**config.mk**
```make
export PLATFORM = asap7
export DESIGN_NAME = codec_i2c_sched
export DESIGN_NICKNAME = d
export VERILOG_FILES = /design/src/rtl/codec_i2c_sched.sv
export SDC_FILE = /design/constraint.sdc
export NUM_CORES = 1
export LEC_CHECK = 0
export BUFFER_PORTS_ARGS = -buffer_cell BUFx2_ASAP7_75t_R
export CAP_MARGIN = 20
export CORE_ASPECT_RATIO = 0.6
export CORE_MARGIN = 2
export CORE_UTILIZATION = 52
export CORNER = BC
export DETAILED_ROUTE_END_ITERATION = 16
export PLACE_DENSITY = 0.86
export SLEW_MARGIN = 20
export SYNTH_ARGS = -nofsm -noshare
export SYNTH_HDL_FRONTEND = slang
export SYNTH_SLANG_ARGS = --single-unit
```
**constraint.sdc**
```tcl
# times in ps, capacitances in fF
create_clock -name clk -period 250 [get_ports clk]
set_input_delay 50 -clock clk [delete_from_list [all_inputs] [get_ports clk]]
set_output_delay 50 -clock clk [all_outputs]
set_load 1 [all_outputs]
```
**src/rtl/codec_i2c_sched.sv**
```systemverilog
// rtl/codec_i2c_sched.sv - round-robin scheduler sharing one I2C byte-write engine
// between codec-register writers, with NACK retry and inter-frame bus gap.
module codec_i2c_sched #(
  parameter int           NREQ      = 4,
  parameter int           MAX_RETRY = 3,
  parameter logic [7:0]   DEV_ADDR  = 8'h34,
  parameter int           GAP_TICKS = 2,
  localparam int          IW        = (NREQ > 1) ? $clog2(NREQ) : 1
) (
  input  logic              clk,
  input  logic              reset_n,
  input  logic              en,
  input  logic [NREQ-1:0]   req,
  input  logic [16*NREQ-1:0] req_word,
  output logic [NREQ-1:0]   grant_done,
  output logic [NREQ-1:0]   grant_err,
  output logic              busy,
  output logic [IW-1:0]     cur_idx,
  output logic              i2c_go,
  output logic [23:0]       i2c_data,
  input  logic              i2c_done,
  input  logic              i2c_ack
);

  localparam logic [2:0] IDLE      = 3'd0;
  localparam logic [2:0] WAIT_BUSY = 3'd1;
  localparam logic [2:0] WAIT_DONE = 3'd2;
  localparam logic [2:0] RETRY     = 3'd3;
  localparam logic [2:0] GAP       = 3'd4;

  localparam logic [2:0] MAX_R     = 3'(MAX_RETRY);
  localparam logic [3:0] GAP_LAST  = 4'(GAP_TICKS - 1);
  localparam logic [3:0] BUSY_LAST = 4'd3;

  logic [2:0]      state_q, state_d;
  logic [IW-1:0]   ptr_q, ptr_d;
  logic [IW-1:0]   cur_q, cur_d;
  logic [2:0]      retry_q, retry_d;
  logic [3:0]      tick_q, tick_d;
  logic            go_q, go_d;
  logic [23:0]     data_q, data_d;
  logic [NREQ-1:0] done_q, done_d;
  logic [NREQ-1:0] err_q, err_d;

  logic [15:0]     words [NREQ];
  logic [15:0]     sel_word;
  logic [IW-1:0]   win;
  logic [IW-1:0]   cand;
  logic            found;

  // Rotating priority: first pending requester after the last winner.
  always_comb begin
    found = 1'b0;
    win   = '0;
    cand  = '0;
    for (int k = 1; k <= NREQ; k++) begin
      cand = IW'((int'(ptr_q) + k) % NREQ);
      if (!found && req[cand]) begin
        found = 1'b1;
        win   = cand;
      end
    end
    for (int i = 0; i < NREQ; i++) begin
      words[i] = req_word[16*i +: 16];
    end
    sel_word = words[win];
  end

  always_comb begin
    state_d = state_q;
    ptr_d   = ptr_q;
    cur_d   = cur_q;
    retry_d = retry_q;
    tick_d  = tick_q;
    go_d    = go_q;
    data_d  = data_q;
    done_d  = '0;
    err_d   = '0;
    if (en) begin
      case (state_q)
        IDLE: begin
          if (found) begin
            ptr_d   = win;
            cur_d   = win;
            data_d  = {DEV_ADDR, sel_word};
            go_d    = 1'b1;
            retry_d = '0;
            tick_d  = '0;
            state_d = WAIT_BUSY;
          end
        end
        // done still high here is left over from the previous frame.
        WAIT_BUSY: begin
          if (!i2c_done) begin
            state_d = WAIT_DONE;
          end else if (tick_q == BUSY_LAST) begin
            go_d          = 1'b0;
            err_d[cur_q]  = 1'b1;
            tick_d        = '0;
            state_d       = GAP;
          end else begin
            tick_d = tick_q + 4'd1;
          end
        end
        WAIT_DONE: begin
          if (i2c_done) begin
            go_d   = 1'b0;
            tick_d = '0;
            if (!i2c_ack) begin
              done_d[cur_q] = 1'b1;
              state_d       = GAP;
            end else if (retry_q < MAX_R) begin
              retry_d = retry_q + 3'd1;
              state_d = RETRY;
            end else begin
              err_d[cur_q] = 1'b1;
              state_d      = GAP;
            end
          end
        end
        RETRY: begin
          go_d    = 1'b1;
          tick_d  = '0;
          state_d = WAIT_BUSY;
        end
        GAP: begin
          if (tick_q == GAP_LAST) begin
            tick_d  = '0;
            state_d = IDLE;
          end else begin
            tick_d = tick_q + 4'd1;
          end
        end
        default: begin
          go_d    = 1'b0;
          state_d = IDLE;
        end
      endcase
    end
  end

  always_ff @(posedge clk or negedge reset_n) begin
    if (!reset_n) begin
      state_q <= IDLE;
      ptr_q   <= IW'(NREQ - 1);
      cur_q   <= '0;
      retry_q <= '0;
      tick_q  <= '0;
      go_q    <= 1'b0;
      data_q  <= '0;
      done_q  <= '0;
      err_q   <= '0;
    end else begin
      state_q <= state_d;
      ptr_q   <= ptr_d;
      cur_q   <= cur_d;
      retry_q <= retry_d;
      tick_q  <= tick_d;
      go_q    <= go_d;
      data_q  <= data_d;
      done_q  <= done_d;
      err_q   <= err_d;
    end
  end

  assign grant_done = done_q;
  assign grant_err  = err_q;
  assign busy       = (state_q != IDLE);
  assign cur_idx    = cur_q;
  assign i2c_go     = go_q;
  assign i2c_data   = data_q;

endmodule
```
# == Word level (Yosys, flattened, before mapping) ==
# Index checks and enable logic that the tools add are counted.
# op_classes
bitwise,2
magnitude_cmp,8
muxes,56
eq_ne,14
n_reduce_logical,16
addsub,6
# op_table
operator,count
4-bit two-way mux,15
3-bit two-way mux,11
16-bit binary-select mux with 2-bit select,1
16-bit two-way mux,2
4-bit one-hot mux with 5 select lines,1
"2-bit by 3-bit less-than comparator with 1-bit output, second input constant",5
3-bit one-hot mux with 5 select lines,1
"2-bit != test, second input constant",7
1-bit two-way mux,13
6-bit AND reduction,2
5-bit AND reduction,2
1-bit binary-select mux with 2-bit select,4
2-bit two-way mux,4
4-bit one-hot mux with 2 select lines,1
"3-bit by 2-bit == test with 1-bit output, second input constant",2
3-bit one-hot mux with 2 select lines,1
1-bit one-hot mux with 5 select lines,1
5-bit nonzero test,1
"2-bit by 1-bit adder with 2-bit output, second input constant",2
"2-bit adder, second input constant",2
"4-bit by 1-bit adder with 4-bit output, second input constant",1
"4-bit by 1-bit == test with 1-bit output, second input constant",1
"4-bit by 2-bit == test with 1-bit output, second input constant",1
1-bit logical AND,4
other kinds (15),17
# totals
output_inout_bits,36
register_bits,40
wordCells,111
inputBits,73

# == Logic depth before layout (Yosys ltp) ==
# Gate-level depths: netlist of run 1.
# depth
word_depth,17
mapped_depth,7
mapped_depth_nobuf,6

# == Worst setup path after synthesis of run 1 ==
# OpenSTA, ideal clock, no wires.
# synth_timing
path_kind,flip-flop to flip-flop
start,register ptr_q[1]
end,register data_q[13] (netlist: i2c_data[13])
setup_ps,14.9
setup_slack_ps,47.0
t_required_ps,235.1
n_path_buf,1
period_less_slack_ps,203.0
path_stages_with_launch,8
arrival_ps,188.2
cell_sequence,DFFASRHQNx1 AND2x2 AO21x1 AOI21x1 BUFx6f AND3x1 AO21x1 AO221x2
# synth_between
elab_chain_cells,17
word_cells_on_any_way,31
classes_between,add/sub (4); mux (19); bitwise (1); reduce/logical (7)
# synth_lines
element,line,text
"start, declared",36,"logic [IW-1:0] ptr_q, ptr_d;"
"start signal, assigned",145,ptr_q <= IW'(NREQ - 1);
"start signal, assigned",155,ptr_q <= ptr_d;
2-bit by 1-bit adder with 2-bit output,57,cand = IW'((int'(ptr_q) + k) % NREQ);
1-bit binary-select mux with 2-bit select,58,if (!found && req[cand]) begin
1-bit two-way mux (implied by the code),58,
1-bit two-way mux,58,
1-bit logical NOT,58,
1-bit logical AND,58,
1-bit two-way mux,58,
1-bit logical NOT,58,
1-bit logical AND,58,
1-bit two-way mux,58,
1-bit logical NOT,58,
1-bit logical AND,58,
2-bit two-way mux,58,
2-bit NOT with 3-bit output (implied by the code),66,sel_word = words[win];
16-bit binary-select mux with 2-bit select,66,
16-bit two-way mux (implied by the code) (2 in series),66,
"end signal, assigned",160,data_q <= data_d;
"end, declared",41,"logic [23:0] data_q, data_d;"
# Parallel ways exist; a longest one is shown, timed or not. The select of a mux whose other input is x is not followed.
# A chain may end at the register's enable or synchronous reset.

# == Final worst setup path of run 1 ==
# layout_timing
start,register state_q[2]
end,register tick_q[3]
# layout_between
elab_chain_cells,3
word_cells_on_any_way,11
classes_between,eq/ne (7); mux (1); reduce/logical (3)
# layout_lines
element,line,text
"start, declared",35,"logic [2:0] state_q, state_d;"
"start signal, assigned",154,state_q <= state_d;
"3-bit == test, or another cell as far along",80,case (state_q)
5-bit nonzero test (no line) / 2-bit != test (equally long branches),n/a,
5-bit AND reduction (no line),n/a,
"end signal, assigned",158,tick_q <= tick_d;
"end, declared",39,"logic [3:0] tick_q, tick_d;"
# Parallel ways exist; a longest one is shown, timed or not.

==> Implementation_results.wiki, run 1 <==
{| class="wikitable"
! Metric !! Value
|-
| Status || completed
|-
| Number of distinct library cells after synthesis || 32
|-
| Biggest area contributors in the synthesized netlist || DFFASRHQNx1_ASAP7_75t_R 39%, AND3x1_ASAP7_75t_R 9.4%, AO21x1_ASAP7_75t_R 9.0%, OA21x2_ASAP7_75t_R 6.8%, AO221x1_ASAP7_75t_R 5.2%
|-
| Post-synthesis register bit count || 40
|-
| Share of the yosys chip area belonging to registers || 0.3885
|-
| Synth Warn # || 1
|-
| Die Y || 10.71 um
|-
| Residual overflow from global routing || 0
|-
| Tcrit/Tclk final || 0.9137
|-
| Fin. max-slew vios || 0
|-
| Leading post-synthesis cells by instance count || 45 x INVx1_ASAP7_75t_R, 42 x AND3x1_ASAP7_75t_R, 40 x AO21x1_ASAP7_75t_R, 40 x DFFASRHQNx1_ASAP7_75t_R, 26 x OA21x2_ASAP7_75t_R
|-
| Port-buffer cells || approximately 100
|-
| DR iter-0 viols || ~120
|-
| Mean post-synth cell area || 0.1271 um^2
|-
| Minimum clock period || 228.4 ps
|-
| Hold_buf cts || 0
|-
| Worst-case clock buffer depth || 2
|-
| Tot Pwr || 1242 uW
|-
| Fill cell total of the finished layout || 409
|-
| Placed Cells incl. Taps || around 480
|-
| Vias in the first global route || around 3200
|-
| TritonCTS clock tree || built
|-
| Largest fanout on the critical path || 9
|-
| Number of top-level design ports || 109
|-
| Area enclosed by the die boundary || 162.6 um^2
|-
| Proportion of synthesized flip-flops having asynchronous set or reset || 1.000
|-
| Post-route ant nets || 0
|-
| Number of levels the H-tree was split into || 2
|-
| Crit path arrival time || 260 ps
|-
| Post CTS Setup Buffer Count || 0
|-
| Post-layout nets || 515
|-
| TritonCTS Sinks || 40
|-
| Max cap viols || 0
|-
| Total Routing Usage GR || 0.07626
|-
| Share of post-route cells with drive strength above 1 || 0.3860
|-
| Leading cell type by number of instances after synthesis || INVx1_ASAP7_75t_R
|-
| Wire per inst || 2.116 um
|-
| Setup repair after global routing missed its margin || no
|-
| Clock transition at the register clock pins on the worst setup and hold paths after CTS || 19 ps
|-
| Total clock buffers created by CTS || 5
|-
| Starting Density || 0.5415
|-
| Global-route wire length before repair || 1593 um
|-
| Static Leakage || 0.02535 uW
|-
| Worst setup EP type || flip-flop
|-
| Number of hold violations in the final report || 0
|-
| Signed area change from the synthesized netlist to the final layout || 25.77%
|-
| Classification of the worst-slack hold path || primary input to asynchronous set/reset pin
|-
| Diode insertion count for antenna repair || 0
|-
| Routed WL || 1039 um
|-
| Core area || between 70 and 80 um^2
|-
| CP Class || flip-flop to flip-flop
|-
| Area share of the largest cell type after synthesis || 0.3885
|-
| Kind of start point of the critical path || flip-flop
|-
| Transition time at the pin with the least slew margin || 70.17 ps
|-
| Peak supply drop || 9.315 mV
|-
| Pin count of the biggest net entering global routing || 24
|-
| Post-synthesis cell type with the largest combined area || DFFASRHQNx1_ASAP7_75t_R
|-
| Synthesized area || approximately 39 um^2
|-
| 1st-pass router iterations || 4
|-
| Post-detail-place hpwl || 840.3 um
|-
| Quantity of gates resized following cts || 0
|-
| Req. time, crit path || 281 ps
|-
| Number of placement rows || 24
|-
| Final setup violation count || 0
|-
| Total Neg Setup Slack || 0 ps
|-
| Routability-driven placement congestion ratio || 0.5888
|-
| Routed vias || 3468
|-
| Post-route clock skew || 2.561 ps
|-
| Final Instance Count excl. Fillers || 491
|-
| CTS root buf || BUFx4_ASAP7_75t_R
|-
| Clock insertion delay at the later pin of the skew report || 43 ps
|-
| Vias per cell || 7.063
|-
| Chip width || 15.18 um
|-
| Remaining max-slew budget at the tightest pin || 0.7807
|-
| Mapped Cells || 307
|-
| Top_reg_cell synth || DFFASRHQNx1_ASAP7_75t_R
|-
| DRC violation count after routing || 0
|-
| PwrDens || 25300 mW/mm^2
|-
| FMAX || 4.378 GHz
|}
==> cell type report <==
cell class | instances | area [um^2] | area share
inverters | 47 | 2.085 | 0.04247
multi-input cells | 192 | 19.36 | 0.3944
tie cells | 45 | 1.968 | 0.04010
flip-flops and latches | 40 | 15.16 | 0.3089
well taps | 48 | 1.400 | 0.02851
clock buffers | 6 | 0.7436 | 0.01515
clock inverters | 2 | 0.1604 | 0.003267
repair buffers | 111 | 8.209 | 0.1672
==> power by group <==
part | switching, uW | internal (uW) | leakage, uW | total (uW)
Sequential | 82.0 | 317 | 0.00439 | 399
Combinational | 334 | 343 | 0.0202 | 678
Clock | 86.0 | 79.5 | 0.000723 | 166
==> layout by cell type, fill, tap and decap left out, types with 3 or more instances in the layout <==
master	Yosys	final
AND2x4_ASAP7_75t_R	3	3
INVx1_ASAP7_75t_R	45	45
DFFASRHQNx1_ASAP7_75t_R	40	40
AND5x1_ASAP7_75t_R	7	7
TIEHIx1_ASAP7_75t_R	1	40
OA21x2_ASAP7_75t_R	26	26
OR4x1_ASAP7_75t_R	3	3
NAND2x1_ASAP7_75t_R	9	9
AOI21x1_ASAP7_75t_R	7	7
OR3x1_ASAP7_75t_R	7	7
AND4x1_ASAP7_75t_R	3	3
BUFx2_ASAP7_75t_R	16	103
BUFx3_ASAP7_75t_R	5	8
AND3x1_ASAP7_75t_R	42	42
AND2x2_ASAP7_75t_R	7	7
NOR2x1_ASAP7_75t_R	6	6
OR2x2_ASAP7_75t_R	3	3
AO21x1_ASAP7_75t_R	40	40
AO221x1_ASAP7_75t_R	14	14
BUFx4_ASAP7_75t_R	0	5
TIELOx1_ASAP7_75t_R	1	5
==> worst paths after layout <==
path                       startpoint       endpoint  slack, ps  cells after the start
max                        state_q[2]      tick_q[3]         22                      6
min                           reset_n    i2c_data[4]         11                      1
max reg2reg                state_q[2]      tick_q[3]         22                      6
min reg2reg                retry_q[2]     retry_q[2]         46                      1
max in group asynchronous     reset_n     state_q[0]        179                      2
min in group clk              i2c_ack  grant_done[3]         24                      3
==> per-stage QoR <==
stage	hold slack [ps]	worst slack, ps	util	instance area [um^2]
3_3_place_gp	45.50	28.08	0.6685	48.19
4_1_cts	13.33	22.98	0.6810	49.09
3_5_place_dp	45.48	24.45	0.6685	48.19
5_1_grt	11.22	16.77	0.6810	49.09
6_report	11.07	21.58	0.6810	49.09
2_1_floorplan	24.21	46.96	-	40.91
==> flip-flops by register name (all words and copies together), names as in the netlist <==
register,flops
state_q,3
grant_err,4
cur_idx,2
tick_q,4
ptr_q,2
i2c_go,1
retry_q,3
grant_done,4
i2c_data,17
==> critical path: stages, from the launching register on <==
cell                     delay [ps]
DFFASRHQNx1_ASAP7_75t_R          69
NAND2x1_ASAP7_75t_R              33
OR3x2_ASAP7_75t_R                21
AND4x2_ASAP7_75t_R               33
AND2x4_ASAP7_75t_R               18
AND5x1_ASAP7_75t_R               29
AO21x2_ASAP7_75t_R               13
==> layer usage <==
layer | vias up | routed length [um] | part of all wire | global-route usage
M1 | 1293 | - | - | -
M2 | 1774 | 367 | 0.35 | 0.1746
M3 | 318 | 398 | 0.38 | 0.1242
M4 | 80 | 145 | 0.14 | 0.03068
M5 | 3 | 124 | 0.12 | 0.04856
M6 | 0 | 2 | 0.0019 | 0
M7 | - | 0 | 0 | 0
==> kinds of logic (layout without fill, tap and decap cells) <==
kind of cell | count (synthesis) | in the layout | share of synthesized area
AO/OA/AOI/OAI | 97 | 97 | 0.2626
AND/OR/NAND/NOR | 95 | 95 | 0.2335
buffers and inverters | 73 | 166 | 0.1132
flip-flops | 40 | 40 | 0.3885
other | 2 | 45 | 0.002241
Power figures use the tool's default switching activity.
==> run 2: changes to the inputs <==
Settings changed: MAX_ROUTING_LAYER set to M5, REMOVE_ABC_BUFFERS set to 1.
==> Implementation_results.wiki, run 2 (synthesis gave the netlist of run 1 again) <==
{| class="wikitable"
! Metric !! Value
|-
| Worst-case clock buffer depth || 2 (unchanged)
|-
| Post-layout nets || 515 (unchanged)
|-
| Most common cell after layout, fill and taps aside || BUFx2_ASAP7_75t_R
|-
| PwrDens || 24820 mW/mm^2 (-1.9%)
|-
| Area after detailed placement || 48.30 um^2 (+0.24%)
|-
| Kind of start point of the critical path || flip-flop
|-
| Final setup violation count || 0 (unchanged)
|-
| Wire per inst || 2.008 um (-5.1%)
|-
| Global-route wire length before repair || 1530 um (-4.0%)
|-
| Pin count of the biggest net entering global routing || 33 (+38%)
|-
| Status || completed
|-
| TritonCTS clock tree || built
|-
| Signed area change from the synthesized netlist to the final layout || 25.77% (unchanged)
|-
| Chip width || 15.18 um (unchanged)
|-
| TritonCTS Sinks || 40 (unchanged)
|-
| Routability-driven placement congestion ratio || 0.6377 (+8.3%)
|-
| Clock insertion delay at the later pin of the skew report || 42 ps (about the same)
|-
| Quantity of gates resized following cts || 0 (unchanged)
|-
| Final-layout worst hold slack || 16.19 ps (+5.125 ps)
|-
| Placed Cells incl. Taps || 483 (unchanged)
|-
| Fill cell total of the finished layout || 404 (-1.2%)
|-
| Diode insertion count for antenna repair || 0 (unchanged)
|-
| Transition time at the pin with the least slew margin || 94.66 ps (+24.49 ps)
|-
| 1st-pass router iterations || 4 (unchanged)
|-
| Post-route design area || 49.09 um^2 (unchanged)
|-
| Crit path arrival time || 257 ps (-3 ps)
|-
| Sw power || 500.9 uW (-0.30%)
|-
| FMAX || 4.409 GHz (+0.72%)
|-
| Clock transition at the register clock pins on the worst setup and hold paths after CTS || 19 ps (about the same)
|-
| Remaining max-slew budget at the tightest pin || 0.7042 (-0.07652)
|-
| Post-route clock skew || 2.401 ps (-0.1604 ps)
|-
| Tcrit/Tclk final || 0.9072 (-0.006520)
|-
| Residual overflow from global routing || 0 (unchanged)
|-
| Minimum clock period || 226.8 ps (-1.630 ps)
|-
| Fin. max-slew vios || 0 (unchanged)
|-
| Post-detail-place hpwl || 820.2 um (-2.4%)
|-
| Total Routing Usage GR || 0.09635 (+0.02009)
|-
| Number of placement rows || 24 (unchanged)
|-
| CTS root buf || BUFx4_ASAP7_75t_R
|-
| Static Leakage || 0.02540 uW (+0.18%)
|-
| Comb power frac || 0.555 (+0.009)
|-
| Number of top-level design ports || 109 (unchanged)
|-
| Tot Pwr || 1218 uW (-1.9%)
|-
| Seq pwr share || 0.326 (+0.005)
|-
| Peak supply drop || 12.18 mV (+31%)
|-
| Routed vias || 3298 (-4.9%)
|-
| DRC violation count after routing || 0 (unchanged)
|-
| Share of post-route cells with drive strength above 1 || 0.3860 (unchanged)
|-
| Post CTS Setup Buffer Count || 0 (unchanged)
|-
| Commonest non-fill, non-tap cells in the layout || 103 x BUFx2_ASAP7_75t_R, 45 x INVx1_ASAP7_75t_R, 42 x AND3x1_ASAP7_75t_R
|-
| Die Y || 10.71 um (unchanged)
|-
| Final Instance Count excl. Fillers || 491 (unchanged)
|-
| Setup repair after global routing missed its margin || no
|-
| Area enclosed by the die boundary || 162.6 um^2 (unchanged)
|-
| Worst setup EP type || flip-flop
|-
| Total Neg Setup Slack || 0 ps (unchanged)
|-
| DR iter-0 viols || 87 (-25%)
|-
| Largest fanout on the critical path || 9 (unchanged)
|-
| Port-buffer cells || 103 (unchanged)
|-
| Design internal power || 717.4 uW (-3.0%)
|-
| CP Class || flip-flop to flip-flop
|-
| Fraction of power spent switching nets || 0.4111 (+0.006621)
|-
| Routed WL || 986 um (-5.1%)
|-
| Req. time, crit path || 280 ps (about the same)
|-
| Max cap viols || 0 (unchanged)
|-
| Starting Density || 0.5415 (unchanged)
|-
| Post-route ant nets || 0 (unchanged)
|-
| Vias in the first global route || 3063 (-2.9%)
|-
| Core area || 72.08 um^2 (unchanged)
|-
| Share of power burned in the clock network || 0.120 (-0.013)
|-
| Number of levels the H-tree was split into || 2 (unchanged)
|-
| Vias per cell || 6.717 (-4.9%)
|-
| Hold_buf cts || 0 (unchanged)
|-
| Number of hold violations in the final report || 0 (unchanged)
|-
| Total clock buffers created by CTS || 5 (unchanged)
|-
| Flip-flop count of the largest register, all copies and words added || 17 (unchanged)
|-
| Classification of the worst-slack hold path || primary input to asynchronous set/reset pin
|}
[run 2: per-layer routing]
| layer | global-route usage | wire length (um) | share of wire |
|---|---|---|---|
| M5 | 0.05064 | 105 | 0.11 |
| M7 | - | 0 | 0 |
| M2 | 0.1596 | 340 | 0.34 |
| M4 | 0.03652 | 145 | 0.15 |
| M3 | 0.1219 | 394 | 0.40 |
| M6 | - | 0 | 0 |
[run 2: layout make-up]
class | instances | area (um^2) | area share
Clock inverter | 3 | 0.2770 | 0.005643
Inverter | 47 | 2.085 | 0.04247
Tie cell | 45 | 1.968 | 0.04010
Tap cell | 48 | 1.400 | 0.02851
Clock buffer | 5 | 0.5103 | 0.01040
Multi-Input combinational cell | 192 | 19.36 | 0.3944
Sequential cell | 40 | 15.16 | 0.3089
Timing Repair Buffer | 111 | 8.325 | 0.1696
[run 2: critical path, cell delays in order (launching register included)]
cell	delay (ps)
DFFASRHQNx1_ASAP7_75t_R	69
NAND2x1_ASAP7_75t_R	31
OR3x2_ASAP7_75t_R	20
AND4x2_ASAP7_75t_R	32
AND2x4_ASAP7_75t_R	18
AND5x1_ASAP7_75t_R	29
AO21x2_ASAP7_75t_R	13
[run 2: final timing paths]
kind                                 start            end  slack, ps  cells past startpoint
worst max-delay path            state_q[0]      tick_q[3]         23                      6
worst min register to register  retry_q[2]     retry_q[2]         46                      1
worst min-delay path               reset_n    i2c_data[6]         16                      1
min in group clk                   i2c_ack  grant_done[3]         24                      3
max in group asynchronous          reset_n   i2c_data[10]        176                      2
worst max register to register  state_q[0]      tick_q[3]         23                      6
[run 2: metrics by stage]
step	setup slack, ps	utilization
after floorplan	1.283	-
after detailed placement	27.87	0.6701
after global placement	31.70	0.6701
final	23.21	0.6810
after global routing	19.10	0.6810
after CTS	25.56	0.6810
[run 2: power groups by stage]
stage	logic, uW	clock network [uW]	registers [uW]
after floorplan	499	0	403
after global placement	667	0	401
after detailed placement	676	0	402
after CTS	677	147	397
after global routing	707	155	403
final	676	146	397
==> run 3: changes to the inputs <==
Settings changed: BUFFER_PORTS_ARGS -buffer_cell BUFx2_ASAP7_75t_R to -buffer_cell BUFx4_ASAP7_75t_R, CAP_MARGIN 20 to unset.
==> Implementation_results.wiki, run 3 (synthesis gave the netlist of run 1 again) <==
{| class="wikitable"
! Metric !! Value
|-
| Share of post-route cells with drive strength above 1 || 0.3832 (-0.002785)
|-
| Remaining max-slew budget at the tightest pin || 0.7259 (+0.02175)
|-
| Number of levels the H-tree was split into || 2 (unchanged)
|-
| Classification of the worst-slack hold path || primary input to asynchronous set/reset pin
|-
| Signed area change from the synthesized netlist to the final layout || 32.83%
|-
| CP Buf/Inv Count || 0 (unchanged)
|-
| Status || completed
|-
| Tcrit/Tclk final || 0.9363 (+0.02913)
|-
| Post-layout nets || 513 (-0.39%)
|-
| Post-route design area || 51.85 um^2 (+5.6%)
|-
| Area of combinational cells with multiple inputs || 19.36 um^2 (unchanged)
|-
| Minimum clock period || 234.1 ps (+7.283 ps)
|-
| Global-route wire length before repair || 1574 um (+2.9%)
|-
| Area after detailed placement || 51.07 um^2 (+5.7%)
|-
| Slowest cell on the critical path || DFFASRHQNx1_ASAP7_75t_R
|-
| Commonest non-fill, non-tap cells in the layout || 108 x BUFx4_ASAP7_75t_R, 45 x INVx1_ASAP7_75t_R, 42 x AND3x1_ASAP7_75t_R
|-
| Slowest cell delay on critical path || 73 ps (+4 ps)
|-
| Flip-flop count of the largest register, all copies and words added || 17 (unchanged)
|-
| Starting Density || 0.5415 (unchanged)
|-
| Peak supply drop || 10.29 mV (-15%)
|-
| Register area || 15.16 um^2 (unchanged)
|-
| FMAX || 4.272 GHz (-3.1%)
|-
| Pin count of the biggest net entering global routing || 41 (+24%)
|-
| Total Routing Usage GR || 0.09974 (+0.003390)
|-
| Fin. max-slew vios || 0 (unchanged)
|-
| Number of placement rows || 24 (unchanged)
|-
| Total Neg Setup Slack || 0 ps (unchanged)
|-
| Post-detail-place hpwl || 860.3 um (+4.9%)
|-
| DRC violation count after routing || 0 (unchanged)
|-
| Fill cell total of the finished layout || 414 (+2.5%)
|-
| Port-buffer cells || 103 (unchanged)
|-
| CTS root buf || BUFx4_ASAP7_75t_R
|-
| Diode insertion count for antenna repair || 0 (unchanged)
|-
| Die Y || 10.71 um (unchanged)
|-
| CP delay by family, top || simple AND/OR/NAND/NOR gates
|-
| Chip width || 15.18 um (unchanged)
|-
| CP Class || flip-flop to flip-flop
|-
| TritonCTS Sinks || 40 (unchanged)
|-
| Routability-driven placement congestion ratio || 0.6293 (-1.3%)
|-
| Max cap viols || 0 (unchanged)
|-
| Wire per inst || 2.125 um (+5.8%)
|-
| Area enclosed by the die boundary || 162.6 um^2 (unchanged)
|-
| DR iter-0 viols || 102 (+17%)
|-
| Routed vias || 3313 (+0.45%)
|-
| Post-route ant nets || 0 (unchanged)
|-
| Worst setup EP type || flip-flop
|-
| Kind of start point of the critical path || flip-flop
|-
| Hold_buf cts || 0 (unchanged)
|-
| Number of hold violations in the final report || 0 (unchanged)
|-
| 1st-pass router iterations || 4 (unchanged)
|-
| Transition time at the pin with the least slew margin || 87.70 ps (-6.960 ps)
|-
| Quantity of gates resized following cts || 0 (unchanged)
|-
| Number of top-level design ports || 109 (unchanged)
|-
| Clock transition at the register clock pins on the worst setup and hold paths after CTS || 19 ps (about the same)
|-
| Setup repair after global routing missed its margin || no
|-
| Vias per cell || 6.775 (+0.87%)
|-
| Final setup violation count || 0 (unchanged)
|-
| Residual overflow from global routing || 0 (unchanged)
|-
| Core area || 72.08 um^2 (unchanged)
|-
| Post CTS Setup Buffer Count || 0 (unchanged)
|-
| Total clock buffers created by CTS || 5 (unchanged)
|-
| Vias in the first global route || 3221 (+5.2%)
|-
| Most common cell after layout, fill and taps aside || BUFx4_ASAP7_75t_R
|-
| Req. time, crit path || 281 ps (about the same)
|-
| Largest fanout on the critical path || 10 (+1)
|-
| Routed WL || 1039 um (+5.4%)
|-
| Static Leakage || 0.02870 uW (+13%)
|-
| Crit path arrival time || 265 ps (+8 ps)
|-
| TritonCTS clock tree || built
|-
| Clock insertion delay at the later pin of the skew report || 43 ps (about the same)
|-
| Sequence of cells on the critical path || NAND2x1 -> OR3x2 -> AND4x2 -> AND2x4 -> AND5x1 -> AO21x2
|-
| PwrDens || 24410 mW/mm^2 (-1.6%)
|-
| Post-route clock skew || 2.830 ps (+0.4286 ps)
|-
| Worst-case clock buffer depth || 2 (unchanged)
|}
-- run 3: final timing paths --
kind / slack (ps) / end / depth (start not counted) / startpoint
max reg2reg: 16 / tick_q[3] / 6 / state_q[2]
max: 16 / tick_q[3] / 6 / state_q[2]
min in group clk: 26 / grant_done[3] / 3 / i2c_ack
min reg2reg: 45 / retry_q[2] / 1 / retry_q[2]
min: 13 / i2c_data[6] / 1 / reset_n
max in group asynchronous: 190 / ptr_q[0] / 1 / reset_n
-- run 3: layer usage --
metal  GRT usage  share of wire  wire length, um  vias to the layer above
M5       0.05323           0.11              110                        0
M3        0.1348           0.42              434                      259
M4       0.03409           0.13              138                       68
M7             -              0                0                        -
M2        0.1579           0.34              355                     1697
M6             -              0                0                        0
M1             -              -                -                     1289
-- run 3: where the power goes --
part | internal [uW] | switching (uW)
Clock | 56.1 | 89.5
Sequential | 316 | 80.8
Combinational | 392 | 331
-- run 3: final cells by class --
class	instances	area share
Timing Repair Buffer	109	0.2140
Sequential cell	40	0.2925
Clock buffer	5	0.009843
Inverter	47	0.04021
Multi-Input combinational cell	192	0.3735
Tap cell	48	0.02700
Clock inverter	3	0.005062
Tie cell	45	0.03796
-- run 3: metrics by stage --
stage	power [uW]	std cells	hold slack, ps	utilization	setup WS, ps
6_report	1266	489	13.42	0.7193	15.93
5_1_grt	1309	489	13.86	0.7193	11.96
2_1_floorplan	901.4	324	24.21	-	1.283
3_5_place_dp	1126	481	45.11	0.7085	20.41
3_3_place_gp	1116	481	45.21	0.7085	22.85
4_1_cts	1269	489	17.17	0.7193	17.37
-- run 3: worst reg2reg max path: cells and delay by family (launching register included) --
kind            cells  stage delay (ps)
simple gates        5              136
compound gates      1               13
flops               1               73
